===== config.mk =====
export PLATFORM = asap7
export DESIGN_NAME = mem_arbiter
export DESIGN_NICKNAME = d
export VERILOG_FILES = /design/src/rtl/mem_pkg.sv /design/src/rtl/arb_prio.sv /design/src/rtl/mem_arbiter.sv
export SDC_FILE = /design/constraint.sdc
export NUM_CORES = 1
export LEC_CHECK = 0
export ABC_CLOCK_PERIOD_IN_PS = 320
export BUFFER_PORTS_ARGS = -buffer_cell BUFx2_ASAP7_75t_R
export CORE_MARGIN = 1.5
export CORE_UTILIZATION = 46
export CORNER = TC
export DETAILED_ROUTE_END_ITERATION = 16
export PLACE_DENSITY_LB_ADDON = 0.25
export RECOVER_POWER = 25
export SYNTH_ARGS = -nofsm -noshare
export SYNTH_HDL_FRONTEND = slang
export SYNTH_HIERARCHICAL = 1
export SYNTH_MINIMUM_KEEP_SIZE = 0
export SYNTH_SLANG_ARGS = --single-unit
export TNS_END_PERCENT = 20

===== constraint.sdc =====
# times in ps, capacitances in fF
create_clock -name clk -period 320 [get_ports clk]
set_input_delay 16 -clock clk [delete_from_list [all_inputs] [get_ports clk]]
set_output_delay 16 -clock clk [all_outputs]
set_load 1 [all_outputs]

===== src/rtl/mem_pkg.sv =====
// Shared types and default widths for the unified-memory arbiter.
package mem_pkg;

    localparam int unsigned ADDR_W_DEF = 32;
    localparam int unsigned DATA_W_DEF = 32;

    typedef enum logic [1:0] {IDLE, BUSY_I, BUSY_D} arb_state_t;
    typedef enum logic {SEL_I, SEL_D} port_sel_t;

endpackage


===== src/rtl/arb_prio.sv =====
// Fixed D-over-I priority select with a saturating streak counter that
// forces an I grant once D has won MAX_D_STREAK times while I was waiting.
module arb_prio
    import mem_pkg::*;
#(
    parameter int unsigned MAX_D_STREAK = 4
) (
    input  logic      clk,
    input  logic      reset,
    input  logic      i_req,
    input  logic      d_req,
    input  logic      grant,
    output port_sel_t sel
);

    localparam logic [3:0] MaxStreak = 4'(MAX_D_STREAK);

    logic [3:0] streak;
    logic       starved;

    assign starved = i_req && (streak == MaxStreak);

    always_comb begin
        sel = SEL_I;
        if (d_req && !starved) begin
            sel = SEL_D;
        end
    end

    always_ff @(posedge clk) begin
        if (reset) begin
            streak <= '0;
        end else if (grant) begin
            if (sel == SEL_D && i_req) begin
                if (streak != MaxStreak) begin
                    streak <= streak + 4'd1;
                end
            end else begin
                streak <= '0;
            end
        end
    end

endmodule


===== src/rtl/mem_arbiter.sv =====
// Serialises instruction-fetch and data accesses onto one single-ported memory;
// every output is registered and each access returns a one-cycle ready pulse.
module mem_arbiter
    import mem_pkg::*;
#(
    parameter int unsigned ADDR_W       = ADDR_W_DEF,
    parameter int unsigned DATA_W       = DATA_W_DEF,
    parameter int unsigned MAX_D_STREAK = 4
) (
    input  logic              clk,
    input  logic              reset,
    input  logic              i_req,
    input  logic [ADDR_W-1:0] i_addr,
    output logic              i_ready,
    output logic [DATA_W-1:0] i_rdata,
    input  logic              d_req,
    input  logic              d_we,
    input  logic [ADDR_W-1:0] d_addr,
    input  logic [DATA_W-1:0] d_wdata,
    output logic              d_ready,
    output logic [DATA_W-1:0] d_rdata,
    output logic              mem_req,
    output logic              mem_we,
    output logic [ADDR_W-1:0] mem_addr,
    output logic [DATA_W-1:0] mem_wd,
    input  logic [DATA_W-1:0] mem_rd,
    input  logic              mem_valid
);

    arb_state_t state;
    port_sel_t  sel;
    logic       grant;

    // Requests are still held during the ready cycle, so no grant is taken then.
    assign grant = (state == IDLE) && !i_ready && !d_ready && (i_req || d_req);

    arb_prio #(
        .MAX_D_STREAK(MAX_D_STREAK)
    ) u_arb_prio (
        .clk  (clk),
        .reset(reset),
        .i_req(i_req),
        .d_req(d_req),
        .grant(grant),
        .sel  (sel)
    );

    always_ff @(posedge clk) begin
        if (reset) begin
            state    <= IDLE;
            i_ready  <= 1'b0;
            d_ready  <= 1'b0;
            i_rdata  <= '0;
            d_rdata  <= '0;
            mem_req  <= 1'b0;
            mem_we   <= 1'b0;
            mem_addr <= '0;
            mem_wd   <= '0;
        end else begin
            mem_req <= 1'b0;
            i_ready <= 1'b0;
            d_ready <= 1'b0;
            unique case (state)
                IDLE: begin
                    if (grant) begin
                        mem_req <= 1'b1;
                        if (sel == SEL_D) begin
                            mem_addr <= d_addr;
                            mem_we   <= d_we;
                            mem_wd   <= d_wdata;
                            state    <= BUSY_D;
                        end else begin
                            mem_addr <= i_addr;
                            mem_we   <= 1'b0;
                            state    <= BUSY_I;
                        end
                    end
                end
                BUSY_I: begin
                    if (mem_valid) begin
                        i_rdata <= mem_rd;
                        i_ready <= 1'b1;
                        state   <= IDLE;
                    end
                end
                BUSY_D: begin
                    if (mem_valid) begin
                        if (!mem_we) begin
                            d_rdata <= mem_rd;
                        end
                        d_ready <= 1'b1;
                        state   <= IDLE;
                    end
                end
                default: state <= IDLE;
            endcase
        end
    end

endmodule


==> flow_summary.ini, run 1 <==
[floorplanning]
ios = 266
die_area_um2 = 281
core_um2 = 185
die_w_um = 16.8
start_util_pct = 47.1
rows = 50
dieHeight_um = 16.8

[routing]
drt-total-wl_um = 2630
drt_iter0_markers = 132
wl_per_cell_um = 1.87
antenna_left = 0
firstDrtPassIters = 4
viasPerCell = 6.11
vias = 8576
drc = 0

[cells_and_area]
final_cells = 1403
final_cell_mix = BUFx2 (623), INVx1 (172), DFFHQNx1 (138)
antenna_cells = 0
fin_area_um2 = 139
fin_nets = 1425
syn2layout_area_growth_pct = 59.7
final_common_cell = BUFx2
nFillCells = 795
drive_gt1_share_pct = 61.9

[timing]
fin_skew_ps = 5.59
timing.final.crit_share_pct = 99.4
max_freq_ghz = 3.14
tightest_slew_ps = 146
finalSetupViolations = 0
min_period_ps = 318
relSlewSlack_pct = 54.5
setup_tns_ps = 0
slew_viol_final = 0
hold_viol_final = 0
timing.hold.ws_ps = 3.22

[clock_tree]
cts_made_buffers = 17
cts.sinks = 138
clkTransAtPathRegs_ps = 15
ctsRootBufferMaster = BUFx4
clock_latency_ps = 83
tritoncts = built
cts_setup_buffers = 0
cts_max_level = 4
cts_buffer_depth = 2

[synthesis]
syn_inst = 688
synthArstFlopShare_pct = 0
synth.cell_area_um2 = 87.2
syn_nets = 822
synth-seq-cells = 138
synth_warnings = 33
ys_seq_area_share_pct = 46.1
synthDistinctLibCells = 25
avgSynthCellArea_um2 = 0.127
synth_flop_cell = DFFHQNx1

[hold_path]
min_from = mem_rd[31]
hold_depth = 4
min_path_type = primary input to flip-flop
hold_path_end = i_rdata[31]

[place]
dp_cells = 1015
place_area_um2 = 107
gp_congestion = 0.554
numPortBuffers = 265
dp_hpwl_um = 1540

[run_status]
status = complete, no violations

[worst_setup_path]
rrSetupSlack_ps = 2
cp_data_required_time_ps = 389
crit_type = flip-flop to flip-flop
endpoint_kind = flip-flop
r2r_start = u_arb_prio/streak[2]
startpoint_type = flip-flop
arrival_ps = 387
path_max_fanout = 66
worstRegToRegCells = 8
rr_endpoint = mem_addr[26]

[grt]
grt_pass1_vias = 7481
grt_max_degree = 67
gr-total-overflow = 0
grt_use_total_pct = 9.88
grt_first_pass_wirelength_um = 3620

[power]
cellPowerDensity_nw_per_um2 = 11300
p_leak_nw = 129
ir_drop_mv = 5.70
finalPower_w = 0.00157

[job]
maxCapViolCount = 0
## metal layers
metal / vias to the layer above / track usage [%] / wire length, um
M4: 150 / 6.87 / 360
M2: 4372 / 19.5 / 870
M6: 0 / 0 / 0
M5: 0 / 3.48 / 133
M3: 613 / 18.8 / 1260
M7: - / 0 / 0
M1: 3441 / - / -
## how the worst max path moves through the flow
| stage | start | end | slack [ps] | depth (start not counted) |
|---|---|---|---|---|
| floorplan | state[0] | u_arb_prio/streak[3] | 15 | 9 |
| global placement | u_arb_prio/streak[2] | mem_wd[7] | 31 | 7 |
| detailed placement | u_arb_prio/streak[2] | mem_wd[31] | 29 | 7 |
| CTS | u_arb_prio/streak[2] | mem_wd[31] | 13 | 8 |
| global route | u_arb_prio/streak[2] | mem_addr[26] | -4 | 8 |
| finish | u_arb_prio/streak[2] | mem_addr[26] | 2 | 8 |
## worst max-delay path, cell delays in order (launching register included)
cell and delay (ps):
DFFHQNx1 59, INVx1 13, AND4x1 44, AOI21x1 18, BUFx6f 36, OA211x2 51
BUFx2 20, AOI211x1 13, BUFx2 24
## cells by family (layout without fill, tap and decap cells)
family                    after synthesis  count (layout)  synth area share, %
AOI/OAI and AO/OA                     202             202                 28.0
buffers and inverters                 227             842                 13.4
and+or+nand+nor                       120             120                 12.2
xor gates and xnor gates                1               1                0.201
DFF                                   138             138                 46.1
## flip-flops by register name, summed over array words and instances (netlist names)
name,cells
d_rdata,32
i_rdata,32
mem_addr,32
mem_wd,32
u_arb_prio/streak,4
state,2
d_ready,1
i_ready,1
mem_req,1
mem_we,1
## what timing repair did
| action | in CTS | in global routing |
|---|---|---|
| endpoints found under the setup margin | 0 | 14 |
| hold buffers | 210 | 147 |
| endpoints found under the hold margin | 137 | 52 |
| gates resized for setup | 0 | 1 |
## where the power goes
part	total, W	switching, W	internal, W
sequential	0.000609	0.0000261	0.000582
clock	0.000586	0.000209	0.000377
combinational	0.000376	0.000162	0.000213
total	0.00157	0.000397	0.00117
## per-stage QoR
step	util [%]	setup slack [ps]
detailed placement	57.8	28.9
finish	75.2	1.91
global placement	57.8	31.3
floorplan	-	14.6
global route	75.2	-3.78
CTS	69.4	12.9
## cells in the mapped netlist (all sizes together) (3+ instances only)
master  number  area share, %
OA21         3           0.35
OR4          3           0.35
DFFHQN     138             46
BUF         52            4.5
AND3         3           0.32
AND2         5           0.50
AO21        33            3.3
AND4         6           0.70
AOI211      32            6.4
INV        175            8.9
OAI21        3           0.40
NAND2       98            9.8
OA211      127             17
## layout make-up
type	instances	area [um2]	share of cell area, %
multi-input combinational	323	35.3	25.4
sequential	138	40.2	28.9
inverter	175	7.74	5.56
clock buffer	25	5.63	4.04
timing repair buffer	636	46.9	33.7
clock inverter	6	0.467	0.335
tap	100	2.92	2.09
Power figures use the tool's default switching activity.
==> run 2: changes to the inputs <==
--- a/config.mk
+++ b/config.mk
@@ -6,11 +6,11 @@
 export NUM_CORES = 1
 export LEC_CHECK = 0
 export ABC_CLOCK_PERIOD_IN_PS = 320
-export BUFFER_PORTS_ARGS = -buffer_cell BUFx2_ASAP7_75t_R
 export CORE_MARGIN = 1.5
-export CORE_UTILIZATION = 46
+export CORE_UTILIZATION = 57
 export CORNER = TC
 export DETAILED_ROUTE_END_ITERATION = 16
+export DONT_BUFFER_PORTS = 1
 export PLACE_DENSITY_LB_ADDON = 0.25
 export RECOVER_POWER = 25
 export SYNTH_ARGS = -nofsm -noshare
==> run 2 against run 1 <==
Net effect: combinational power is 23% lower; clock skew fell by 0.55 ps; the flow now finishes with violations (negative hold slack); utilization is 4.1 points higher; wire length fell by 5.3%; design area is 15% lower.
==> flow_summary.ini, run 2 (synthesis gave the netlist of run 1 again) <==
[run_status]
status = finished, violations left
violations = negative hold slack

[clock_tree]
ctsRootBufferMaster = BUFx4
cts_max_level = 4
cts_made_buffers = 17
tritoncts = built
clock_latency_ps = 83
cts.sinks = 138
clkTransAtPathRegs_ps = 16
cts_buffer_depth = 2

[timing]
setup_ws_ps = 6.91
timing.hold.ws_ps = -35.0
slew_viol_final = 0
setup_tns_ps = 0
tightest_slew_ps = 212
finalSetupViolations = 0
max_freq_ghz = 3.19
relSlewSlack_pct = 33.6
min_period_ps = 313
hold_viol_final = 63
timing.final.crit_share_pct = 97.8
fin_skew_ps = 5.04

[worst_setup_path]
critPathTopFamily = buffers and inverters
endpoint_kind = flip-flop
crit_buf_inv = 4
slowest_stage = DFFHQNx1
arrival_ps = 383
path_cells = INVx1 > AND4x1 > AOI21x1 > BUFx10 > NAND2x1 > BUFx2 > OA211x2 > BUFx2 > AOI211x1
startpoint_type = flip-flop
crit_type = flip-flop to flip-flop
path_max_fanout = 66
worstRegToRegCells = 9
crit_top_cell = BUFx2
cp_data_required_time_ps = 389
path_depth = 9
slowest_delay_ps = 59

[place]
dp_cells = 736
numPortBuffers = 0
place_ws_ps = 36.9
dp_hpwl_um = 1410
gp_congestion = 0.573

[floorplanning]
die_area_um2 = 236
core_um2 = 150
die_w_um = 15.4
start_util_pct = 58.3
dieHeight_um = 15.4
ios = 266
rows = 45

[cells_and_area]
syn2layout_area_growth_pct = 35.9
antenna_cells = 0
final_cell_mix = BUFx2 (344), INVx1 (172), DFFHQNx1 (137)
ff_latch_area_um2 = 40.3
final_cells = 1112
fin_nets = 1143
fin_util_pct = 79.2
drive_gt1_share_pct = 51.5
nFillCells = 540
multi_input_area_um2 = 35.3
final_common_cell = BUFx2

[hold_path]
min_path_type = primary input to flip-flop
hold_depth = 2

[grt]
gr-total-overflow = 0
grt_pass1_vias = 6210
grt_use_total_pct = 10.7
grt_max_degree = 67
grt_first_pass_wirelength_um = 3200

[routing]
vias = 7567
antenna_left = 0
drt-total-wl_um = 2490
drt_iter0_markers = 268
viasPerCell = 6.80
wl_per_cell_um = 2.24
firstDrtPassIters = 4
drc = 0

[power]
ir_drop_mv = 4.75
cellPowerDensity_nw_per_um2 = 12700
p_leak_nw = 106

[job]
maxCapViolCount = 0
run 2: cell types whose count changed in the layout (fill, tap and decap cells not counted):
cell,before,now
BUFx2,623,344
BUFx6f,6,2
BUFx10,17,20
BUFx3,7,8
BUFx4f,3,2
DFFHQNx1,138,137
DFFHQNx2,0,1
INVx3,6,5
run 2: layout make-up:
class	count	area share, %
multi-input cells	323	29.8
well taps	90	2.21
flip-flops and latches	138	34.0
inverters	175	6.53
repair buffers	354	22.2
clock inverters	5	0.332
clock buffers	27	4.98
run 2: path summary, 6_finish.rpt:
check / startpoint / to / slack [ps]
worst max register to register: u_arb_prio/streak[2] / mem_addr[26] / 7
worst min-delay path: d_wdata[19] / mem_wd[19] / -35
worst min register to register: mem_addr[23] / mem_addr[23] / 58
worst max-delay path: u_arb_prio/streak[2] / mem_addr[26] / 7
run 2: through the flow:
stage                     area [um2]  hold slack (ps)  power [W]
after floorplan                 87.2             10.7   0.000806
after global placement          87.1             15.1   0.000816
after detailed placement        87.1             14.3   0.000819
after CTS                        105            -53.3    0.00145
after global routing             119            -40.2    0.00154
final                            119            -35.0    0.00150
run 2: metal layers:
metal | vias up | wire length, um | global-route usage (%)
M1 | 2878 | - | -
M2 | 3826 | 749 | 21.8
M3 | 724 | 1190 | 19.2
M4 | 139 | 409 | 7.75
M5 | 0 | 139 | 4.14
M6 | 0 | 0 | 0
M7 | - | 0 | 0
run 2: power breakdown:
part | internal, W | total, W | switching (W)
Sequential | 0.000583 | 0.000610 | 0.0000272
Clock | 0.000392 | 0.000599 | 0.000207
Combinational | 0.000149 | 0.000291 | 0.000142
Total | 0.00112 | 0.00150 | 0.000376
run 2: worst reg2reg max path, stage delays in order (launching register included):
cell and delay [ps]:
DFFHQNx1 59, INVx1 14, AND4x1 45, AOI21x1 19, BUFx10 36, NAND2x1 49
BUFx2 23, OA211x2 26, BUFx2 19, AOI211x1 10
run 2: what timing repair did:
action | in CTS | in global routing
setup buffers | 0 | 2
endpoints found under the setup margin | 0 | 5
hold endpoints to repair | 138 | 121
gates resized for setup | 0 | 3
hold buffers | 154 | 188
==> run 3: changes to the inputs <==
--- a/config.mk
+++ b/config.mk
@@ -13,6 +13,7 @@
 export DONT_BUFFER_PORTS = 1
 export PLACE_DENSITY_LB_ADDON = 0.25
 export RECOVER_POWER = 25
+export SETUP_SLACK_MARGIN = 20.0
 export SYNTH_ARGS = -nofsm -noshare
 export SYNTH_HDL_FRONTEND = slang
 export SYNTH_HIERARCHICAL = 1
==> run 3 against run 2 <==
Net effect: the run still ends with negative hold slack unresolved; global-route usage decreased by 0.22 points; first-iteration DRC count decreased by 6.3%; clock skew decreased by 0.32 ps; via count increased by 2.6%; sequential share of layout area increased by 0.19 points; sequential power about the same; count of clock-buffer cells in the layout decreased by 2; sequential cell count unchanged; register-to-register slack improved by 17 ps; critical path depth decreased by 2; total power decreased by 4.7%; critical endpoint is now mem_addr[21].
==> flow_summary.ini, run 3 (synthesis gave the netlist of run 1 again) <==
[timing]
timing.final.crit_share_pct = 92.6
setup_tns_ps = 0
slew_viol_final = 0
max_freq_ghz = 3.37
relSlewSlack_pct = 32.8
finalSetupViolations = 0
hold_viol_final = 52
timing.hold.ws_ps = -41.8
rsz0062_at_grt = true
fin_skew_ps = 4.72
tightest_slew_ps = 215
min_period_ps = 296

[place]
gp_congestion = 0.566
numPortBuffers = 0
dp_hpwl_um = 1430

[worst_setup_path]
cp_data_required_time_ps = 382
rrSetupSlack_ps = 24
crit_type = flip-flop to flip-flop
r2r_start = u_arb_prio/streak[2]
slowest_delay_ps = 61
rr_endpoint = mem_addr[21]
slowest_stage = DFFHQNx1
path_cells = INVx1 > AND4x1 > AOI21x1 > BUFx3 > NAND2x1 > OA211x2 > AOI211x1
crit_buf_inv = 2
critPathTopFamily = compound AO/OA/AOI/OAI gates
endpoint_kind = flip-flop
path_max_fanout = 41
worstRegToRegCells = 7
startpoint_type = flip-flop
arrival_ps = 358

[grt]
grt_max_degree = 66
grt_first_pass_wirelength_um = 3150
gr-total-overflow = 0
grt_use_total_pct = 10.5
grt_pass1_vias = 6282

[clock_tree]
ctsRootBufferMaster = BUFx4
cts_buffer_depth = 2
clkTransAtPathRegs_ps = 15
cts_made_buffers = 17
tritoncts = built
clock_latency_ps = 82
cts.sinks = 138
cts_max_level = 4
cts_setup_buffers = 0

[hold_path]
min_path_type = primary input to flip-flop
hold_depth = 3
min_from = d_addr[2]
hold_path_end = mem_addr[2]

[power]
p_switching_w = 0.000375
internal-power_w = 0.00105
clock_power_share_pct = 37.5
seqPwrFrac_pct = 42.6
cellPowerDensity_nw_per_um2 = 12100
swShare_pct = 26.2
pwr-share-comb_pct = 19.8
ir_drop_mv = 4.73
p_leak_nw = 104

[floorplanning]
core_um2 = 150
ios = 266
die_area_um2 = 236
die_w_um = 15.4
rows = 45
dieHeight_um = 15.4
start_util_pct = 58.3

[cells_and_area]
final_cell_mix = BUFx2 (346), INVx1 (172), DFFHQNx1 (138)
fin_nets = 1145
antenna_cells = 0
syn2layout_area_growth_pct = 35.1
nFillCells = 539
ff_latch_area_um2 = 40.2
fin_util_pct = 78.8
final_common_cell = BUFx2
drive_gt1_share_pct = 51.4
multi_input_area_um2 = 35.3

[routing]
drc = 0
drt_iter0_markers = 251
viasPerCell = 6.97
drt-total-wl_um = 2480
antenna_left = 0
firstDrtPassIters = 6
vias = 7760
wl_per_cell_um = 2.23

[job]
maxCapViolCount = 0

[run_status]
violations = negative hold slack
status = finished, violations left
==> run 3: cell types whose count changed in the layout (fill, tap and decap cells not counted), sizes merged <==
cell,delta
INV,+1
==> run 3: how the worst max path moves through the flow <==
stage / startpoint / to / slack (ps) / depth (start not counted)
after floorplan: state[0] / u_arb_prio/streak[3] / 15 / 9
after global placement: u_arb_prio/streak[2] / mem_wd[9] / 28 / 7
after detailed placement: u_arb_prio/streak[2] / mem_wd[19] / 25 / 7
after CTS: u_arb_prio/streak[2] / mem_wd[5] / 25 / 7
after global routing: u_arb_prio/streak[2] / mem_wd[9] / 18 / 7
final: u_arb_prio/streak[2] / mem_addr[21] / 24 / 7
==> run 3: power groups by stage <==
stage | combinational [W] | sequential, W | clock (W)
5_1_grt | 0.000296 | 0.000611 | 0.000553
3_3_place_gp | 0.000193 | 0.000623 | 0
2_1_floorplan | 0.000185 | 0.000621 | 0
4_1_cts | 0.000234 | 0.000609 | 0.000539
3_5_place_dp | 0.000195 | 0.000623 | 0
6_report | 0.000283 | 0.000610 | 0.000537
==> run 3: final cells by class <==
| cell class | count | area share, % |
|---|---|---|
| Tap cell | 90 | 2.23 |
| Clock inverter | 6 | 0.470 |
| Sequential cell | 138 | 34.1 |
| Clock buffer | 25 | 4.22 |
| Timing Repair Buffer | 356 | 22.4 |
| Inverter | 175 | 6.57 |
| Multi-Input combinational cell | 323 | 30.0 |
==> run 3: repair_timing <==
| item | CTS | global route |
|---|---|---|
| hold buffers | 156 | 188 |
| resized for setup | 0 | 3 |
| setup endpoints to repair | 0 | 34 |
| hold endpoints to repair | 138 | 118 |
==> run 3: tightest hold or removal path, cell delays in order <==
cell	delay, ps
NAND2x1	5
OA211x2	23
AOI211x1	9
==> run 3: metal layers <==
metal | share of wire [%] | track usage (%) | wire length, um | vias up
M3 | 48 | 19.1 | 1180 | 731
M6 | 0 | 0 | 0 | 0
M2 | 30 | 20.8 | 756 | 3984
M1 | - | - | - | 2881
M4 | 16 | 7.40 | 385 | 164
M5 | 6.5 | 4.47 | 160 | 0
M7 | 0 | 0 | 0 | -
==> run 3: per-stage QoR <==
step | power [W] | cell area (um2) | std cells | worst slack (ps)
after floorplan | 0.000806 | 87.2 | 688 | 14.6
after global placement | 0.000816 | 87.2 | 738 | 27.9
after detailed placement | 0.000819 | 87.2 | 738 | 24.7
after CTS | 0.00138 | 104 | 925 | 25.2
after global routing | 0.00146 | 118 | 1113 | 17.5
final | 0.00143 | 118 | 1113 | 23.6
